===== src/rtl/coin_bank_tx.sv =====
// coin_bank_tx: coin accumulator with a UART frame transmitter.
//
// Each coin_in bit and send_in go through a 2-flop synchroniser and then
// their own debouncer. A debounced coin rising edge adds that channel's value
// to total. The add saturates, and saturation sets a sticky overflow flag.
// A debounced send rising edge, accepted only while idle, snapshots total.
// It then transmits the 8N1 frame 0xA5, total[15:8], total[7:0].
// The frame uses the zero-extended 16-bit total.
//
// Optional feature: define COIN_BANK_CHECKSUM_EN to append a fourth byte.
// That byte is 0xA5 ^ high ^ low.
//
// Ports:
//   clk       system clock, rising edge
//   rst       synchronous active-high reset
//   coin_in   raw coin buttons, one per channel (active-high, async)
//   send_in   raw send button (active-high, async)
//   clear_in  synchronous clear of total/overflow (not debounced)
//   total     accumulated total
//   overflow  sticky saturation flag
//   busy      high while a frame is being transmitted
//   tx        UART serial output, idle high
module coin_bank_tx #(
    parameter int                     NUM_COINS       = 4,
    parameter logic [8*NUM_COINS-1:0] COIN_VALUES     = {8'd10, 8'd5, 8'd2, 8'd1},
    parameter int                     DEBOUNCE_CYCLES = 400000,
    parameter int                     TOTAL_W         = 16,
    parameter int                     CLKS_PER_BIT    = 868
) (
    input  logic                 clk,
    input  logic                 rst,
    input  logic [NUM_COINS-1:0] coin_in,
    input  logic                 send_in,
    input  logic                 clear_in,
    output logic [TOTAL_W-1:0]   total,
    output logic                 overflow,
    output logic                 busy,
    output logic                 tx
);

    // Channel NUM_COINS is the send button; the others are coins.
    localparam int NCH   = NUM_COINS + 1;
    localparam int CNT_W = $clog2(DEBOUNCE_CYCLES + 1);
    localparam int CLK_W = $clog2(CLKS_PER_BIT + 1);
`ifdef COIN_BANK_CHECKSUM_EN
    localparam int NUM_BYTES = 4;
`else
    localparam int NUM_BYTES = 3;
`endif
    localparam logic [16:0] TOTAL_MAX = 17'((17'd1 << TOTAL_W) - 17'd1);

    typedef enum logic [1:0] {IDLE, START, DATA, STOP} state_t;

    logic [NCH-1:0]   raw, sync1, sync2, level, rise;
    logic [CNT_W-1:0] db_cnt [NCH];

    assign raw = {send_in, coin_in};

    // Synchronisers and debouncers. 'rise' is a one-cycle pulse registered
    // in the same cycle the stable level goes 0->1.
    always_ff @(posedge clk) begin
        if (rst) begin
            sync1 <= '0;
            sync2 <= '0;
            level <= '0;
            rise  <= '0;
            for (int unsigned i = 0; i < NCH; i++) db_cnt[i] <= '0;
        end else begin
            sync1 <= raw;
            sync2 <= sync1;
            rise  <= '0;
            for (int unsigned i = 0; i < NCH; i++) begin
                if (sync2[i] != level[i]) begin
                    if (db_cnt[i] == CNT_W'(DEBOUNCE_CYCLES - 1)) begin
                        level[i]  <= sync2[i];
                        rise[i]   <= sync2[i];
                        db_cnt[i] <= '0;
                    end else begin
                        db_cnt[i] <= db_cnt[i] + CNT_W'(1);
                    end
                end else begin
                    db_cnt[i] <= '0;
                end
            end
        end
    end

    // Sum of all coin edges this cycle, then the saturating add.
    logic [10:0] add_sum;
    logic [16:0] sum_ext;
    logic        saturate;

    always_comb begin
        add_sum = '0;
        for (int unsigned i = 0; i < NUM_COINS; i++) begin
            if (rise[i]) add_sum = add_sum + 11'(COIN_VALUES[8*i +: 8]);
        end
        sum_ext  = 17'(total) + 17'(add_sum);
        saturate = (sum_ext > TOTAL_MAX);
    end

    always_ff @(posedge clk) begin
        if (rst || clear_in) begin
            total    <= '0;
            overflow <= 1'b0;
        end else if (saturate) begin
            total    <= '1;
            overflow <= 1'b1;
        end else begin
            total    <= sum_ext[TOTAL_W-1:0];
        end
    end

    // UART transmitter
    state_t           state;
    logic [CLK_W-1:0] clk_cnt;
    logic [2:0]       bit_idx;
    logic [1:0]       byte_idx;
    logic [15:0]      snap;
    logic [7:0]       cur_byte;
    logic             bit_end;
    logic             send_edge;

    assign send_edge = rise[NUM_COINS];
    assign bit_end   = (clk_cnt == CLK_W'(CLKS_PER_BIT - 1));

    always_comb begin
        case (byte_idx)
            2'd0:    cur_byte = 8'hA5;
            2'd1:    cur_byte = snap[15:8];
            2'd2:    cur_byte = snap[7:0];
`ifdef COIN_BANK_CHECKSUM_EN
            2'd3:    cur_byte = 8'hA5 ^ snap[15:8] ^ snap[7:0];
`endif
            default: cur_byte = '0;
        endcase
    end

    // tx/busy are driven one cycle ahead so that they are registered outputs.
    // Each state therefore lasts exactly CLKS_PER_BIT cycles.
    always_ff @(posedge clk) begin
        if (rst) begin
            state    <= IDLE;
            tx       <= 1'b1;
            busy     <= 1'b0;
            clk_cnt  <= '0;
            bit_idx  <= '0;
            byte_idx <= '0;
            snap     <= '0;
        end else begin
            case (state)
                IDLE: begin
                    if (send_edge) begin
                        state    <= START;
                        busy     <= 1'b1;
                        tx       <= 1'b0;
                        snap     <= 16'(total);
                        byte_idx <= '0;
                        clk_cnt  <= '0;
                    end
                end
                START: begin
                    if (bit_end) begin
                        state   <= DATA;
                        tx      <= cur_byte[0];
                        bit_idx <= '0;
                        clk_cnt <= '0;
                    end else begin
                        clk_cnt <= clk_cnt + CLK_W'(1);
                    end
                end
                DATA: begin
                    if (bit_end) begin
                        clk_cnt <= '0;
                        if (bit_idx == 3'd7) begin
                            state <= STOP;
                            tx    <= 1'b1;
                        end else begin
                            bit_idx <= bit_idx + 3'd1;
                            tx      <= cur_byte[bit_idx + 3'd1];
                        end
                    end else begin
                        clk_cnt <= clk_cnt + CLK_W'(1);
                    end
                end
                STOP: begin
                    if (bit_end) begin
                        clk_cnt <= '0;
                        if (byte_idx == 2'(NUM_BYTES - 1)) begin
                            state <= IDLE;
                            busy  <= 1'b0;
                        end else begin
                            state    <= START;
                            tx       <= 1'b0;
                            byte_idx <= byte_idx + 2'd1;
                        end
                    end else begin
                        clk_cnt <= clk_cnt + CLK_W'(1);
                    end
                end
                default: state <= IDLE;
            endcase
        end
    end

endmodule


===== config.mk =====
export PLATFORM = asap7
export DESIGN_NAME = coin_bank_tx
export DESIGN_NICKNAME = d
export VERILOG_FILES = /design/src/rtl/coin_bank_tx.sv
export SDC_FILE = /design/constraint.sdc
export NUM_CORES = 1
export LEC_CHECK = 0
export BUFFER_PORTS_ARGS = -buffer_cell BUFx2_ASAP7_75t_R
export CORE_UTILIZATION = 50
export CORNER = BC
export DETAILED_ROUTE_END_ITERATION = 10
export MAX_ROUTING_LAYER = M5
export PLACE_DENSITY = 0.68
export SLEW_MARGIN = 20
export SYNTH_ARGS = -nofsm -noshare
export SYNTH_HDL_FRONTEND = slang
export SYNTH_SLANG_ARGS = --single-unit

===== constraint.sdc =====
# times in ps, capacitances in fF
create_clock -name clk -period 510 [get_ports clk]
set_input_delay 102 -clock clk [delete_from_list [all_inputs] [get_ports clk]]
set_output_delay 102 -clock clk [all_outputs]
set_load 2 [all_outputs]

# After elaboration in Yosys (flattened, before gate mapping)
# Memory sizes are Yosys's and may differ from the RTL's.
# Cells that the tools add are included.
# totals
mem_count	1
register_bits	72
mem_bits_rw	95
# classes
n_bitwise	25
n_eq_ne	25
muxes	109
n_addsub	12
n_reduce_logical	22
order_cmp	2
# memory_table
name	depth	word_bits	read_ports	rd_ports_with_merged_regs	wr	line	rtl
db_cnt	5	19	5	0	5	55	logic [CNT_W-1:0] db_cnt [NCH];
# op_table
op	count
$mux W19	15
$add A19 B1 Y19 const B	5
$eq A19 B19 Y1 const B	5
$mux W1	69
$mux W11	3
$pmux W8 S3	1
$mux W10	2
$pmux W10 S2	1
$reduce_or A3 Y1	6
$add A16 B11 Y17	1
$gt A17 B16 Y1 const B	1
$mux W16	1
$mux W2	8
$ne A2 B2 Y1 const B	8
$or A1 B1 Y1	15
$reduce_and A2 Y1	6
$reduce_and A4 Y1	3
$add A11 B2 Y11 const B	1
$add A11 B3 Y11 const B	1
$add A11 B4 Y11 const B	1
$add A10 B1 Y10 const B	1
$eq A10 B10 Y1 const B	1
$not A1 Y1	10
$reduce_and A5 Y1	2
other kinds (17)	28

# Depth between registers and ports, before layout
# Gate-level depths: netlist of run 1.
# depth
word_depth	10
ltp_mapped	11

# Worst setup path after synthesis of run 1
# OpenSTA, ideal clock, no wires.
# synth_path
path_kind	flip-flop to flip-flop
start	register rise[1]
end	register total[0]
path_stages_with_launch	12
period_less_slack_ps	284.2
path_slack_ps	225.8
arrival_time_ps	269.2
cell_sequence	DFFHQNx1 > BUFx2 > XOR2x2 > XNOR2x2 > FAx1 > INVx1 > OR4x1 > NAND2x1 > OA21x2 > AND2x2 > BUFx2 > OA21x2
# synth_via
elab_chain_cells	8
# synth_rtl
item	line	rtl
start, declared	54	logic [NCH-1:0] raw, sync1, sync2, level, rise;
start signal, assigned by index	76	rise[i] <= sync2[i];
$mux W11 (*)	96	if (rise[i]) add_sum = add_sum + 11'(COIN_VALUES[8*i +: 8]);
$add A11 B3 Y11	96	
$mux W11 (*)	96	
$add A11 B4 Y11	96	
$mux W11 (*)	96	
$add A16 B11 Y17 (*)	98	sum_ext = 17'(total) + 17'(add_sum);
$gt A17 B16 Y1	99	saturate = (sum_ext > TOTAL_MAX);
$mux W16 (*)	106	end else if (saturate) begin
end signal, assigned	110	total <= sum_ext[TOTAL_W-1:0];
end, declared	35	output logic [TOTAL_W-1:0] total,
# Every way passes the cells marked *; elsewhere a longest branch is shown, timed or not.
# A chain may end at the register's enable or synchronous reset.

# Final worst setup path of run 1
# layout_path
start	register rise[3]
end	register total[11]
# layout_via
elab_chain_cells	4
# layout_rtl
item	line
$mux W11 (*)	96
$add A16 B11 Y17 (*)	98
$gt A17 B16 Y1	99
$mux W16 (*)	106
# Marked as above.

==> results of run 1 <==
worst paths after layout:
kind,to,slack (ps),depth (start not counted)
worst max-delay path,total[11]$_SDFF_PP0_,214,9
worst min-delay path,sync2[2]$_SDFF_PP0_,31,1
worst max register to register,total[11]$_SDFF_PP0_,214,9
worst min register to register,sync2[2]$_SDFF_PP0_,31,1
metrics by stage:
step                      std cells  hold WS (ps)
after global routing            994          31.7
after floorplan                 856          32.8
after CTS                       994          31.6
final                           994          30.8
after detailed placement        964          33.1
after global placement          964          33.3
state kept, by name, indices dropped and copies added, names as in the netlist:
register	count
tx	1
bit_idx	3
db_cnt	95
byte_idx	2
sync2	5
snap	16
total	16
rise	5
state	2
overflow	1
level	5
busy	1
sync1	5
clk_cnt	10
cell usage in the layout (no fill, tap or decap), drive strengths merged, types with 2 or more instances in the layout:
master / synthesis / final
BUF: 29 / 51
NAND2: 85 / 85
AO221: 7 / 7
AO21: 27 / 27
OR3: 54 / 54
AOI21: 15 / 15
OAI21: 27 / 27
OA21: 33 / 33
XOR2: 20 / 20
AND5: 7 / 7
MAJ: 2 / 2
AOI211: 2 / 2
OR4: 18 / 18
OR5: 12 / 12
INV: 72 / 78
NOR2: 33 / 33
DFFHQN: 167 / 167
AO32: 4 / 4
AND3: 92 / 92
OR2: 37 / 37
AND2: 42 / 42
NAND3: 3 / 3
AND4: 17 / 17
OA211: 27 / 27
OA31: 2 / 2
XNOR2: 14 / 14
NOR3: 3 / 3
layout make-up:
type	instances	share of cell area
clock buffer	24	0.0438
inverter	72	0.0256
sequential	167	0.396
multi-input combinational	588	0.487
tap	110	0.0261
clock inverter	6	0.00451
timing repair buffer	27	0.0161
power by group:
part,leakage (nW),switching (mW),internal (mW),total (mW)
logic,46.0,0.00965,0.00591,0.0156
registers,27.5,0.00222,0.496,0.498
clock network,5.63,0.196,0.306,0.502
total,79.2,0.208,0.808,1.02
per-layer routing:
| layer | share of wire | up-vias | wire length (microns) | global-route usage |
|---|---|---|---|---|
| M2 | 0.40 | 3957 | 734 | 0.170 |
| M1 | - | 2994 | - | - |
| M4 | 0.051 | 41 | 95 | 0.0213 |
| M3 | 0.53 | 222 | 990 | 0.176 |
| M7 | 0 | - | 0 | - |
| M6 | 0 | 0 | 0 | - |
| M5 | 0.017 | 0 | 31 | 0.0167 |
cell usage after synthesis:
cell                  instances
AND2x2_ASAP7_75t_R           41
AND2x4_ASAP7_75t_R            1
AND3x1_ASAP7_75t_R           92
AND4x1_ASAP7_75t_R           17
AND5x1_ASAP7_75t_R            7
AO21x1_ASAP7_75t_R           27
AO221x1_ASAP7_75t_R           7
AO31x2_ASAP7_75t_R            1
AO32x1_ASAP7_75t_R            4
AOI211x1_ASAP7_75t_R          2
AOI21x1_ASAP7_75t_R          15
AOI221x1_ASAP7_75t_R          1
BUFx2_ASAP7_75t_R            29
DFFHQNx1_ASAP7_75t_R        167
FAx1_ASAP7_75t_R              1
INVx1_ASAP7_75t_R            72
MAJx2_ASAP7_75t_R             2
NAND2x1_ASAP7_75t_R          85
NAND3x1_ASAP7_75t_R           3
NOR2x1_ASAP7_75t_R           33
NOR3x1_ASAP7_75t_R            3
OA211x2_ASAP7_75t_R          27
OA21x2_ASAP7_75t_R           33
OA22x2_ASAP7_75t_R            1
OA31x2_ASAP7_75t_R            2
OAI21x1_ASAP7_75t_R          27
OAI22x1_ASAP7_75t_R           1
OR2x2_ASAP7_75t_R            33
OR2x4_ASAP7_75t_R             4
OR3x1_ASAP7_75t_R            49
OR3x2_ASAP7_75t_R             2
OR3x4_ASAP7_75t_R             3
OR4x1_ASAP7_75t_R            17
OR4x2_ASAP7_75t_R             1
OR5x1_ASAP7_75t_R            10
OR5x2_ASAP7_75t_R             2
XNOR2x1_ASAP7_75t_R           1
XNOR2x2_ASAP7_75t_R          13
XOR2x2_ASAP7_75t_R           20
cell families after synthesis:
logic type / Yosys count / synth area share
AOI/OAI and AO/OA: 148 / 0.147
and+or+nand+nor: 403 / 0.326
adders and majority gates: 3 / 0.00410
buffers and inverters: 101 / 0.0462
xor gates and xnor gates: 34 / 0.0480
DFF: 167 / 0.428
==> run summary, run 1 <==
Boundary Pins: 27
standard cell area after detailed placement: 117 sq um
setup slack at placement: 184 ps
detailed router's first-iteration violation count: 130
cells along the critical path: XOR2x2, XNOR2x2, FAx1, INVx1, OR4x1, NAND2x1, OA21x2, AND2x2, AO221x1
pin count of the biggest net entering global routing: 33
fraction of post-synthesis cell area in the top cell type by area: 0.428
startpoint of the worst-slack reg-to-reg timing path: rise[3]$_SDFF_PP0_
Vias: 7214
area used by multi-input combinational logic: 59.9 sq um
Syn Inst Count: 856
post-layout power: 1.02 mW
number of synthesized register bits: 167
post-DP HPWL: 1.35 mm
core area: 223 sq um
number of synthesis warnings: 1
Mapped Area: 114 sq um
effective utilization at floorplan: 0.511
width of the chip: 17.1 microns
final layout net count: 882
data required time at the worst endpoint: 562 ps
GRT Residual Overflow: 0
Diodes inserted: 0
Area growth syn-to-layout: 7.92%
final worst path period need: 296 ps
worst skew pair latency: 63 ps
number of global-route vias before repair: 6940
Finished Cell Area: 123 sq um
sink count of the clock tree: 167
library cell contributing the largest single delay on the critical path: DFFHQNx1_ASAP7_75t_R
total of hold buffers inserted after clock tree synthesis: 0
arrival time at the worst endpoint: 348 ps
routability congestion estimate from global placement: 0.589
sequential cell area in the final layout: 48.7 sq um
fill cell instance count of the final layout: 1087
worst stage delay on the critical path: 59 ps
Slew Limit Headroom: 0.526
clock buffer depth: 2
result of the run: finished, final reports clean
cts bufs inserted: 17
IO Port Bufs: 26
Detail Route Antenna Nets: 0
number of cells upsized or downsized after cts: 0
setup tns final: 0 ps
average footprint of a synthesized cell: 0.133 sq um
cell family contributing the most delay on the critical path: simple AND/OR/NAND/NOR gates
floorplan die height: 17.1 microns
htree depth: 4
Final Hold Vio Count: 0
maximum clock frequency: 3.37 GHz
Critical Path Source Type: flop
RSZ-0062 raised after global routing: false
Pins Over Slew Limit: 0
ratio of cells with drive above 1 in the final layout: 0.275
hold crit path type: reg2reg
most area-consuming cells after synthesis: DFFHQNx1_ASAP7_75t_R, AND3x1_ASAP7_75t_R, NAND2x1_ASAP7_75t_R, OR3x1_ASAP7_75t_R, AND2x2_ASAP7_75t_R
GRT Overall Usage: 0.104
cell leakage power: 79.2 nW
number of buffer and inverter instances along the worst setup path: 1
Residual DRC: 0
number of maximum-capacitance violations: 0
wire length of the first global-routing pass: 3.08 mm
clock tree from TritonCTS: built
path type of the worst setup path: reg2reg
post-CTS repair timing setup buffer count: 0
clock transition at the register clock pins on the worst setup and hold paths after CTS: 12 ps
aggregate routed wire length: 1.85 mm
Crit. End Element: flop
core utilization of the finished layout: 0.551
library cell with the largest summed area after synthesis: DFFHQNx1_ASAP7_75t_R
count of final setup violators: 0
Die Footprint: 292 sq um
FP Rows: 55
Setup Skew: 4.69 ps
number of nets in the synthesized netlist: 865
portion of the clock cycle consumed by the worst path in the final layout: 0.581
iteration count of the initial detailed-routing pass: 4
start point of the worst min-delay path: sync1[2]$_SDFF_PP0_
crit-path max FO: 13
post-detailed-route wirelength per cell: 1.86 microns
ratio of total power to cell area: 8270 nW/um^2
post-synthesis cell type count: 39
final worst-path setup slack: 214 ps
routed via count divided by cell count: 7.26
peak ir drop on the vdd network: 3.24 mV
sequential share of the synthesized area: 0.428
transition time of the tightest slew-check pin: 152 ps
clock root cell: BUFx4_ASAP7_75t_R
Crit. Startpoint: rise[3]$_SDFF_PP0_
Power figures use the tool's default switching activity.
==> run 2: changes to the inputs <==
--- a/config.mk
+++ b/config.mk
@@ -10,7 +10,7 @@
 export CORNER = BC
 export DETAILED_ROUTE_END_ITERATION = 10
 export MAX_ROUTING_LAYER = M5
-export PLACE_DENSITY = 0.68
+export PLACE_DENSITY = 0.7
 export SLEW_MARGIN = 20
 export SYNTH_ARGS = -nofsm -noshare
 export SYNTH_HDL_FRONTEND = slang
==> constraint.sdc (replaced) <==
# times in ps, capacitances in fF
create_clock -name clk -period 260 [get_ports clk]
set_input_delay 52 -clock clk [delete_from_list [all_inputs] [get_ports clk]]
set_output_delay 52 -clock clk [all_outputs]
set_load 2 [all_outputs]
==> run 2 against run 1 <==
Global-route usage down 0.23 points. Combinational power up 140%. First-iteration DRC count up 48%. Fmax up 16%. Critical path type unchanged. Critical endpoint is now total[9]$_SDFF_PP0_.
==> run summary, run 2 (synthesized netlist as in run 1, its figures left out) <==
result of the run: finished, final reports clean (unchanged)
Crit. End Element: flop (unchanged)
count of final setup violators: 0 (unchanged)
IO Port Bufs: 26 (unchanged)
final worst path period need: 256 ps (was 296 ps)
post-layout power: 1.95 mW (was 1.02 mW)
RSZ-0062 raised after global routing: true (was false)
Area growth syn-to-layout: 12.8% (was 7.92%)
combinational fraction of design power: 0.019 (was 0.015)
clock transition at the register clock pins on the worst setup and hold paths after CTS: 14 ps (was 12 ps)
core utilization of the finished layout: 0.576 (was 0.551)
width of the chip: 17.1 microns (unchanged)
most frequent standard cell in the layout excluding fill and tap cells: DFFHQNx1_ASAP7_75t_R (unchanged)
maximum clock frequency: 3.91 GHz (was 3.37 GHz)
number of global-route vias before repair: 6978 (was 6940)
GRT Residual Overflow: 0 (unchanged)
portion of the clock cycle consumed by the worst path in the final layout: 0.984 (was 0.581)
routed via count divided by cell count: 7.02 (was 7.26)
Slew Limit Headroom: 0.703 (was 0.526)
total instance count after detailed placement: 1016 (was 964)
hold crit path type: in2reg (was reg2reg)
detailed router's first-iteration violation count: 193 (was 130)
post-DP HPWL: 1.29 mm (was 1.35 mm)
area used by multi-input combinational logic: 60.1 sq um (was 59.9 sq um)
proportion of total power due to net switching: 0.219 (was 0.204)
Crit. Startpoint: rise[3]$_SDFF_PP0_ (unchanged)
setup slack at placement: 2.12 ps (was 184 ps)
internal power of the cells: 1.52 mW (was 0.808 mW)
ratio of total power to cell area: 15200 nW/um^2 (was 8270 nW/um^2)
ratio of cells with drive above 1 in the final layout: 0.322 (was 0.275)
htree depth: 4 (unchanged)
Boundary Pins: 27 (unchanged)
final layout net count: 940 (was 882)
floorplan die height: 17.1 microns (unchanged)
Pins Over Slew Limit: 0 (unchanged)
transition time of the tightest slew-check pin: 95.0 ps (was 152 ps)
FP Rows: 55 (unchanged)
post-route non-filler standard cell count: 1054 (was 994)
GRT Overall Usage: 0.101 (was 0.104)
Final Hold Vio Count: 0 (unchanged)
iteration count of the initial detailed-routing pass: 4 (unchanged)
effective utilization at floorplan: 0.511 (unchanged)
worst skew pair latency: 65 ps (was 63 ps)
Critical Path Source Type: flop (unchanged)
number of stages on the worst hold path: 2 (was 1)
sequential cell area in the final layout: 48.7 sq um (unchanged)
pin count of the biggest net entering global routing: 30 (was 33)
number of maximum-capacitance violations: 0 (unchanged)
Diodes inserted: 0 (unchanged)
routability congestion estimate from global placement: 0.590 (was 0.589)
clock root cell: BUFx4_ASAP7_75t_R (unchanged)
aggregate routed wire length: 1.79 mm (was 1.85 mm)
clock buffer depth: 2 (unchanged)
arrival time at the worst endpoint: 314 ps (was 348 ps)
Residual DRC: 0 (unchanged)
core area: 223 sq um (unchanged)
peak ir drop on the vdd network: 6.45 mV (was 3.24 mV)
sink count of the clock tree: 167 (unchanged)
count of cells along the worst register-to-register path: 9 (unchanged)
Die Footprint: 292 sq um (unchanged)
Detail Route Antenna Nets: 0 (unchanged)
startpoint of the worst-slack reg-to-reg timing path: rise[3]$_SDFF_PP0_ (unchanged)
Biggest register: db_cnt (unchanged)
Vias: 7401 (was 7214)
Flop pwr share: 0.500 (was 0.490)
post-detailed-route wirelength per cell: 1.70 microns (was 1.86 microns)
cts bufs inserted: 17 (unchanged)
fill cell instance count of the final layout: 1178 (was 1087)
path type of the worst setup path: reg2reg (unchanged)
largest registers ranked by flip-flop count: db_cnt: 95 flops, snap: 16 flops, total: 16 flops (unchanged)
final worst-path setup slack: 4.12 ps (was 214 ps)
cell leakage power: 86.8 nW (was 79.2 nW)
commonest cells after routing, fill and taps aside: DFFHQNx1_ASAP7_75t_R, AND3x1_ASAP7_75t_R, NAND2x1_ASAP7_75t_R (unchanged)
wire length of the first global-routing pass: 3.04 mm (was 3.08 mm)
net switching component of the power: 0.427 mW (was 0.208 mW)
crit-path max FO: 4 (was 13)
data required time at the worst endpoint: 318 ps (was 562 ps)
start point of the worst min-delay path: send_in (was sync1[2]$_SDFF_PP0_)
Setup Skew: 5.71 ps (was 4.69 ps)
number of flip-flops under the largest register name: 95 (unchanged)
clock tree from TritonCTS: built (unchanged)
part of the total power dissipated in the clock network: 0.481 (was 0.494)
==> run 2: changes by cell type in the layout (fill, tap and decap cells not counted), moves of 2 or more <==
cell	previous run	this run
BUFx3_ASAP7_75t_R	1	53
BUFx2_ASAP7_75t_R	26	32
INVx5_ASAP7_75t_R	1	4
INVx6_ASAP7_75t_R	2	0
CKINVDCx5p33_ASAP7_75t_R	0	3
==> run 2: metrics by stage <==
step | cell area (sq um) | hold slack (ps) | TNS (ps)
floorplan | 114 | 32.8 | -121
global placement | 122 | 33.0 | 0
detailed placement | 122 | 33.0 | 0
CTS | 128 | 0.478 | 0
global route | 128 | 0.379 | -4.67
finish | 128 | 2.80 | 0
==> run 2: layout make-up <==
| class | instances | share of cell area |
|---|---|---|
| Timing Repair Buffer | 84 | 0.0543 |
| Sequential cell | 167 | 0.379 |
| Clock buffer | 23 | 0.0369 |
| Clock inverter | 9 | 0.0118 |
| Multi-Input combinational cell | 589 | 0.468 |
| Inverter | 72 | 0.0245 |
| Tap cell | 110 | 0.0250 |
==> run 2: worst paths after layout <==
check	endpoint	slack [ps]
worst max-delay path	total[9]$_SDFF_PP0_	4
worst min-delay path	sync1[4]$_SDFF_PP0_	3
worst max register to register	total[9]$_SDFF_PP0_	4
worst min register to register	sync2[0]$_SDFF_PP0_	31
==> run 2: power groups by stage <==
| stage | Combinational [mW] | Sequential [mW] | Clock [mW] |
|---|---|---|---|
| after floorplan | 0.0271 | 1.01 | 0 |
| after global placement | 0.0352 | 1.01 | 0 |
| after detailed placement | 0.0354 | 1.01 | 0 |
| after CTS | 0.0364 | 0.976 | 0.948 |
| after global routing | 0.0387 | 0.975 | 0.980 |
| final | 0.0368 | 0.975 | 0.938 |
==> run 2: what timing repair did <==
| action | in CTS | in global routing |
|---|---|---|
| setup buffers | 0 | 1 |
| endpoints found under the hold margin | 3 | 1 |
| setup endpoints to repair | 0 | 5 |
| gates resized for setup | 0 | 1 |
| hold buffers | 3 | 1 |
==> run 2: critical path: stages, from the launching register on <==
cell,delay (ps)
DFFHQNx1_ASAP7_75t_R,41
XOR2x2_ASAP7_75t_R,29
XNOR2x2_ASAP7_75t_R,27
FAx1_ASAP7_75t_R,24
INVx1_ASAP7_75t_R,10
OR4x1_ASAP7_75t_R,29
NAND2x1_ASAP7_75t_R,17
OA211x2_ASAP7_75t_R,30
XNOR2x2_ASAP7_75t_R,26
OA21x2_ASAP7_75t_R,16
==> run 2: layer usage <==
metal  routed length [microns]  part of all wire  vias up  global-route usage
M7                           0                 0        -                   -
M4                          97             0.054       35              0.0231
M6                           0                 0        0                   -
M1                           -                 -     3113                   -
M5                          30             0.017        0              0.0153
M3                         902              0.50      244               0.162
M2                         758              0.42     4009               0.178
==> run 3: changes to the inputs <==
--- a/config.mk
+++ b/config.mk
@@ -5,7 +5,8 @@
 export SDC_FILE = /design/constraint.sdc
 export NUM_CORES = 1
 export LEC_CHECK = 0
-export BUFFER_PORTS_ARGS = -buffer_cell BUFx2_ASAP7_75t_R
+export ABC_AREA = 1
+export BUFFER_PORTS_ARGS = -buffer_cell BUFx4_ASAP7_75t_R
 export CORE_UTILIZATION = 50
 export CORNER = BC
 export DETAILED_ROUTE_END_ITERATION = 10
==> run 3 against run 2 <==
Critical path depth up 6. Cell area up 4.3%. Largest power group unchanged. Hold slack better by 2.7 ps. Fmax down 0.70%. Critical endpoint unchanged.
==> run summary, run 3 <==
Final Hold Vio Count: 0 (unchanged)
average footprint of a synthesized cell: 0.124 sq um (was 0.133 sq um)
pin count of the biggest net entering global routing: 26 (was 30)
Residual DRC: 0 (unchanged)
htree depth: 4 (unchanged)
post-synthesis cell type count: 36 (was 39)
arrival time at the worst endpoint: 308 ps (was 314 ps)
transition time of the tightest slew-check pin: 63.9 ps (was 95.0 ps)
post-synthesis simple-gate area fraction: 0.343 (was 0.326)
XOR/XNOR share of the synthesized area: 0.0292 (was 0.0480)
final worst path period need: 258 ps (was 256 ps)
crit-path max FO: 4 (unchanged)
FP Rows: 57 (was 55)
end point of the worst hold path: sync1[1]$_SDFF_PP0_ (was sync1[4]$_SDFF_PP0_)
Vias: 7422 (was 7401)
post-route non-filler standard cell count: 1154 (was 1054)
number of maximum-capacitance violations: 0 (unchanged)
portion of the clock cycle consumed by the worst path in the final layout: 0.991 (was 0.984)
worst stage delay on the critical path: 51 ps (was 41 ps)
Biggest register: db_cnt (unchanged)
worst skew pair latency: 64 ps (was 65 ps)
Critical Path Source Type: flop (unchanged)
Diodes inserted: 0 (unchanged)
start point of the worst min-delay path: coin_in[1] (was send_in)
R2R setup slack: 2 ps (was 4 ps)
sequential cell area in the final layout: 48.7 sq um (about the same)
wire length of the first global-routing pass: 2.99 mm (was 3.04 mm)
number of global-route vias before repair: 6982 (was 6978)
post-layout power: 2.31 mW (was 1.95 mW)
fraction of registers with async set/reset: 0 (unchanged)
total of hold buffers inserted after clock tree synthesis: 0 (was 3)
width of the chip: 17.5 microns (was 17.1 microns)
Crit. End Element: flop (unchanged)
ratio of cells with drive above 1 in the final layout: 0.213 (was 0.322)
count of cells along the worst register-to-register path: 15 (was 9)
GRT Residual Overflow: 0 (unchanged)
complex-gate fraction of the synthesized area: 0.142 (was 0.147)
Mapped Area: 121 sq um (was 114 sq um)
core utilization of the finished layout: 0.562 (was 0.576)
effective utilization at floorplan: 0.507 (was 0.511)
cells along the critical path: INVx3, NAND2x2, BUFx6f, OAI21x1, NAND2x1, NAND2x1, INVx1, FAx1, OAI21x1, AOI21x1, AOI21x1, BUFx3, OAI21x1, NAND2x1, AOI21x1 (was XOR2x2, XNOR2x2, FAx1, INVx1, OR4x1, NAND2x1, OA211x2, XNOR2x2, OA21x2)
main combinational cell family by area after synthesis: simple AND/OR/NAND/NOR gates (unchanged)
clock transition at the register clock pins on the worst setup and hold paths after CTS: 14 ps (about the same)
hold crit path type: in2reg (unchanged)
sink count of the clock tree: 167 (unchanged)
number of flip-flops under the largest register name: 95 (unchanged)
Area growth syn-to-layout: 10.8% (was 12.8%)
RSZ-0062 raised after global routing: true (unchanged)
Finished Cell Area: 134 sq um (was 128 sq um)
IO Port Bufs: 26 (unchanged)
fraction of post-synthesis cell area in the top cell type by area: 0.403 (was 0.428)
number of synthesized register bits: 167 (unchanged)
number of nets in the synthesized netlist: 986 (was 865)
detailed router's first-iteration violation count: 155 (was 193)
final layout net count: 1036 (was 940)
area used by multi-input combinational logic: 62.6 sq um (was 60.1 sq um)
cell leakage power: 85.2 nW (was 86.8 nW)
aggregate routed wire length: 1.75 mm (was 1.79 mm)
adder-cell area share of the yosys netlist: 0.00277 (was 0.00410)
largest registers ranked by flip-flop count: db_cnt: 95 flops, snap: 16 flops, total: 16 flops (unchanged)
path type of the worst setup path: reg2reg (unchanged)
most area-consuming cells after synthesis: DFFHQNx1_ASAP7_75t_R, NAND2x1_ASAP7_75t_R, NOR2x1_ASAP7_75t_R, AND3x1_ASAP7_75t_R, INVx1_ASAP7_75t_R (was DFFHQNx1_ASAP7_75t_R, AND3x1_ASAP7_75t_R, NAND2x1_ASAP7_75t_R, OR3x1_ASAP7_75t_R, AND2x2_ASAP7_75t_R)
clock buffer depth: 2 (unchanged)
sequential share of the synthesized area: 0.403 (was 0.428)
post-detailed-route wirelength per cell: 1.51 microns (was 1.70 microns)
routed via count divided by cell count: 6.43 (was 7.02)
Boundary Pins: 27 (unchanged)
number of stages on the worst hold path: 2 (unchanged)
number of buffer and inverter instances along the worst setup path: 4 (was 1)
data required time at the worst endpoint: 311 ps (was 318 ps)
total instance count after detailed placement: 1116 (was 1016)
routability congestion estimate from global placement: 0.594 (was 0.590)
Setup Skew: 4.89 ps (was 5.71 ps)
clock tree from TritonCTS: built (unchanged)
ratio of total power to cell area: 17300 nW/um^2 (was 15200 nW/um^2)
startpoint of the worst-slack reg-to-reg timing path: rise[1]$_SDFF_PP0_ (was rise[3]$_SDFF_PP0_)
Slew Limit Headroom: 0.800 (was 0.703)
count of final setup violators: 0 (unchanged)
Detail Route Antenna Nets: 0 (unchanged)
post-DP HPWL: 1.30 mm (was 1.29 mm)
primary flip-flop cell chosen by synthesis mapping: DFFHQNx1_ASAP7_75t_R (unchanged)
clock root cell: BUFx4_ASAP7_75t_R (unchanged)
iteration count of the initial detailed-routing pass: 4 (unchanged)
Die Footprint: 308 sq um (was 292 sq um)
cts bufs inserted: 17 (unchanged)
core area: 239 sq um (was 223 sq um)
GRT Overall Usage: 0.0936 (was 0.101)
top cells by instance count after synthesis: DFFHQNx1_ASAP7_75t_R, INVx1_ASAP7_75t_R, NAND2x1_ASAP7_75t_R (was DFFHQNx1_ASAP7_75t_R, AND3x1_ASAP7_75t_R, NAND2x1_ASAP7_75t_R)
Pins Over Slew Limit: 0 (unchanged)
standard cell area after detailed placement: 127 sq um (was 122 sq um)
commonest cells after routing, fill and taps aside: INVx1_ASAP7_75t_R, DFFHQNx1_ASAP7_75t_R, NAND2x1_ASAP7_75t_R (was DFFHQNx1_ASAP7_75t_R, AND3x1_ASAP7_75t_R, NAND2x1_ASAP7_75t_R)
peak ir drop on the vdd network: 9.81 mV (was 6.45 mV)
maximum clock frequency: 3.88 GHz (was 3.91 GHz)
result of the run: finished, final reports clean (unchanged)
library cell contributing the largest single delay on the critical path: DFFHQNx2_ASAP7_75t_R (was DFFHQNx1_ASAP7_75t_R)
Syn Inst Count: 977 (was 856)
number of synthesis warnings: 1 (unchanged)
cell family contributing the most delay on the critical path: compound AO/OA/AOI/OAI gates (was XOR/XNOR gates)
reg-to-reg critical path endpoint: total[9]$_SDFF_PP0_ (unchanged)
floorplan die height: 17.5 microns (was 17.1 microns)
fill cell instance count of the final layout: 1219 (was 1178)
library cell with the largest summed area after synthesis: DFFHQNx1_ASAP7_75t_R (unchanged)
-- run 3: cell count changes after synthesis, sizes merged, moves of 16 or more --
cell   delta
INV     +101
NOR2     +68
OR3      -51
NAND2    +39
OR2      -31
AOI21    +16
NAND3    +16
-- run 3: stage by stage --
step,worst slack [ps],TNS [ps],hold WS (ps)
6_report,2.33,0,5.53
5_1_grt,-8.89,-69.7,2.05
4_1_cts,1.63,0,2.97
3_5_place_dp,-3.59,-18.9,33.1
3_3_place_gp,-1.27,-5.84,33.1
2_1_floorplan,-9.74,-95.9,32.8
-- run 3: worst max-delay path by stage --
stage	from	end	slack, ps	cells past startpoint
finish	rise[1]$_SDFF_PP0_	total[9]$_SDFF_PP0_	2	15
detailed placement	rise[1]$_SDFF_PP0_	total[13]$_SDFF_PP0_	-4	13
floorplan	rise[2]$_SDFF_PP0_	total[1]$_SDFF_PP0_	-10	13
global placement	rise[1]$_SDFF_PP0_	total[13]$_SDFF_PP0_	-1	13
global route	rise[1]$_SDFF_PP0_	total[9]$_SDFF_PP0_	-9	15
CTS	rise[1]$_SDFF_PP0_	total[9]$_SDFF_PP0_	2	15
-- run 3: final cells by class --
type | instances | share of cell area
clock buffers | 26 | 0.0401
clock inverters | 6 | 0.00555
multi-input cells | 613 | 0.468
well taps | 114 | 0.0248
inverters | 173 | 0.0574
repair buffers | 55 | 0.0409
flip-flops and latches | 167 | 0.364
-- run 3: kinds of logic after synthesis --
group | after synthesis
and+or+nand+nor | 433
buffers and inverters | 197
DFF | 167
AOI/OAI and AO/OA | 156
xor gates and xnor gates | 22
adders and majority gates | 2
-- run 3: layer usage --
metal	vias to the layer above	wire length, microns	track usage
M3	174	837	0.140
M5	0	26	0.0157
M4	28	74	0.0214
M1	3245	-	-
M7	-	0	-
M2	3975	806	0.175
M6	0	0	-
-- run 3: where the power goes --
group | switching, mW | total [mW] | internal (mW) | leakage, nW
sequential | 0.0280 | 1.04 | 1.01 | 27.5
clock | 0.386 | 0.975 | 0.589 | 5.51
combinational | 0.182 | 0.301 | 0.119 | 52.1
total | 0.596 | 2.31 | 1.72 | 85.2
-- run 3: timing repair --
action	4_1_cts	5_1_grt
endpoints found under the setup margin	8	13
gates resized for setup	3	1
pin swaps	2	12
setup buffers	2	4
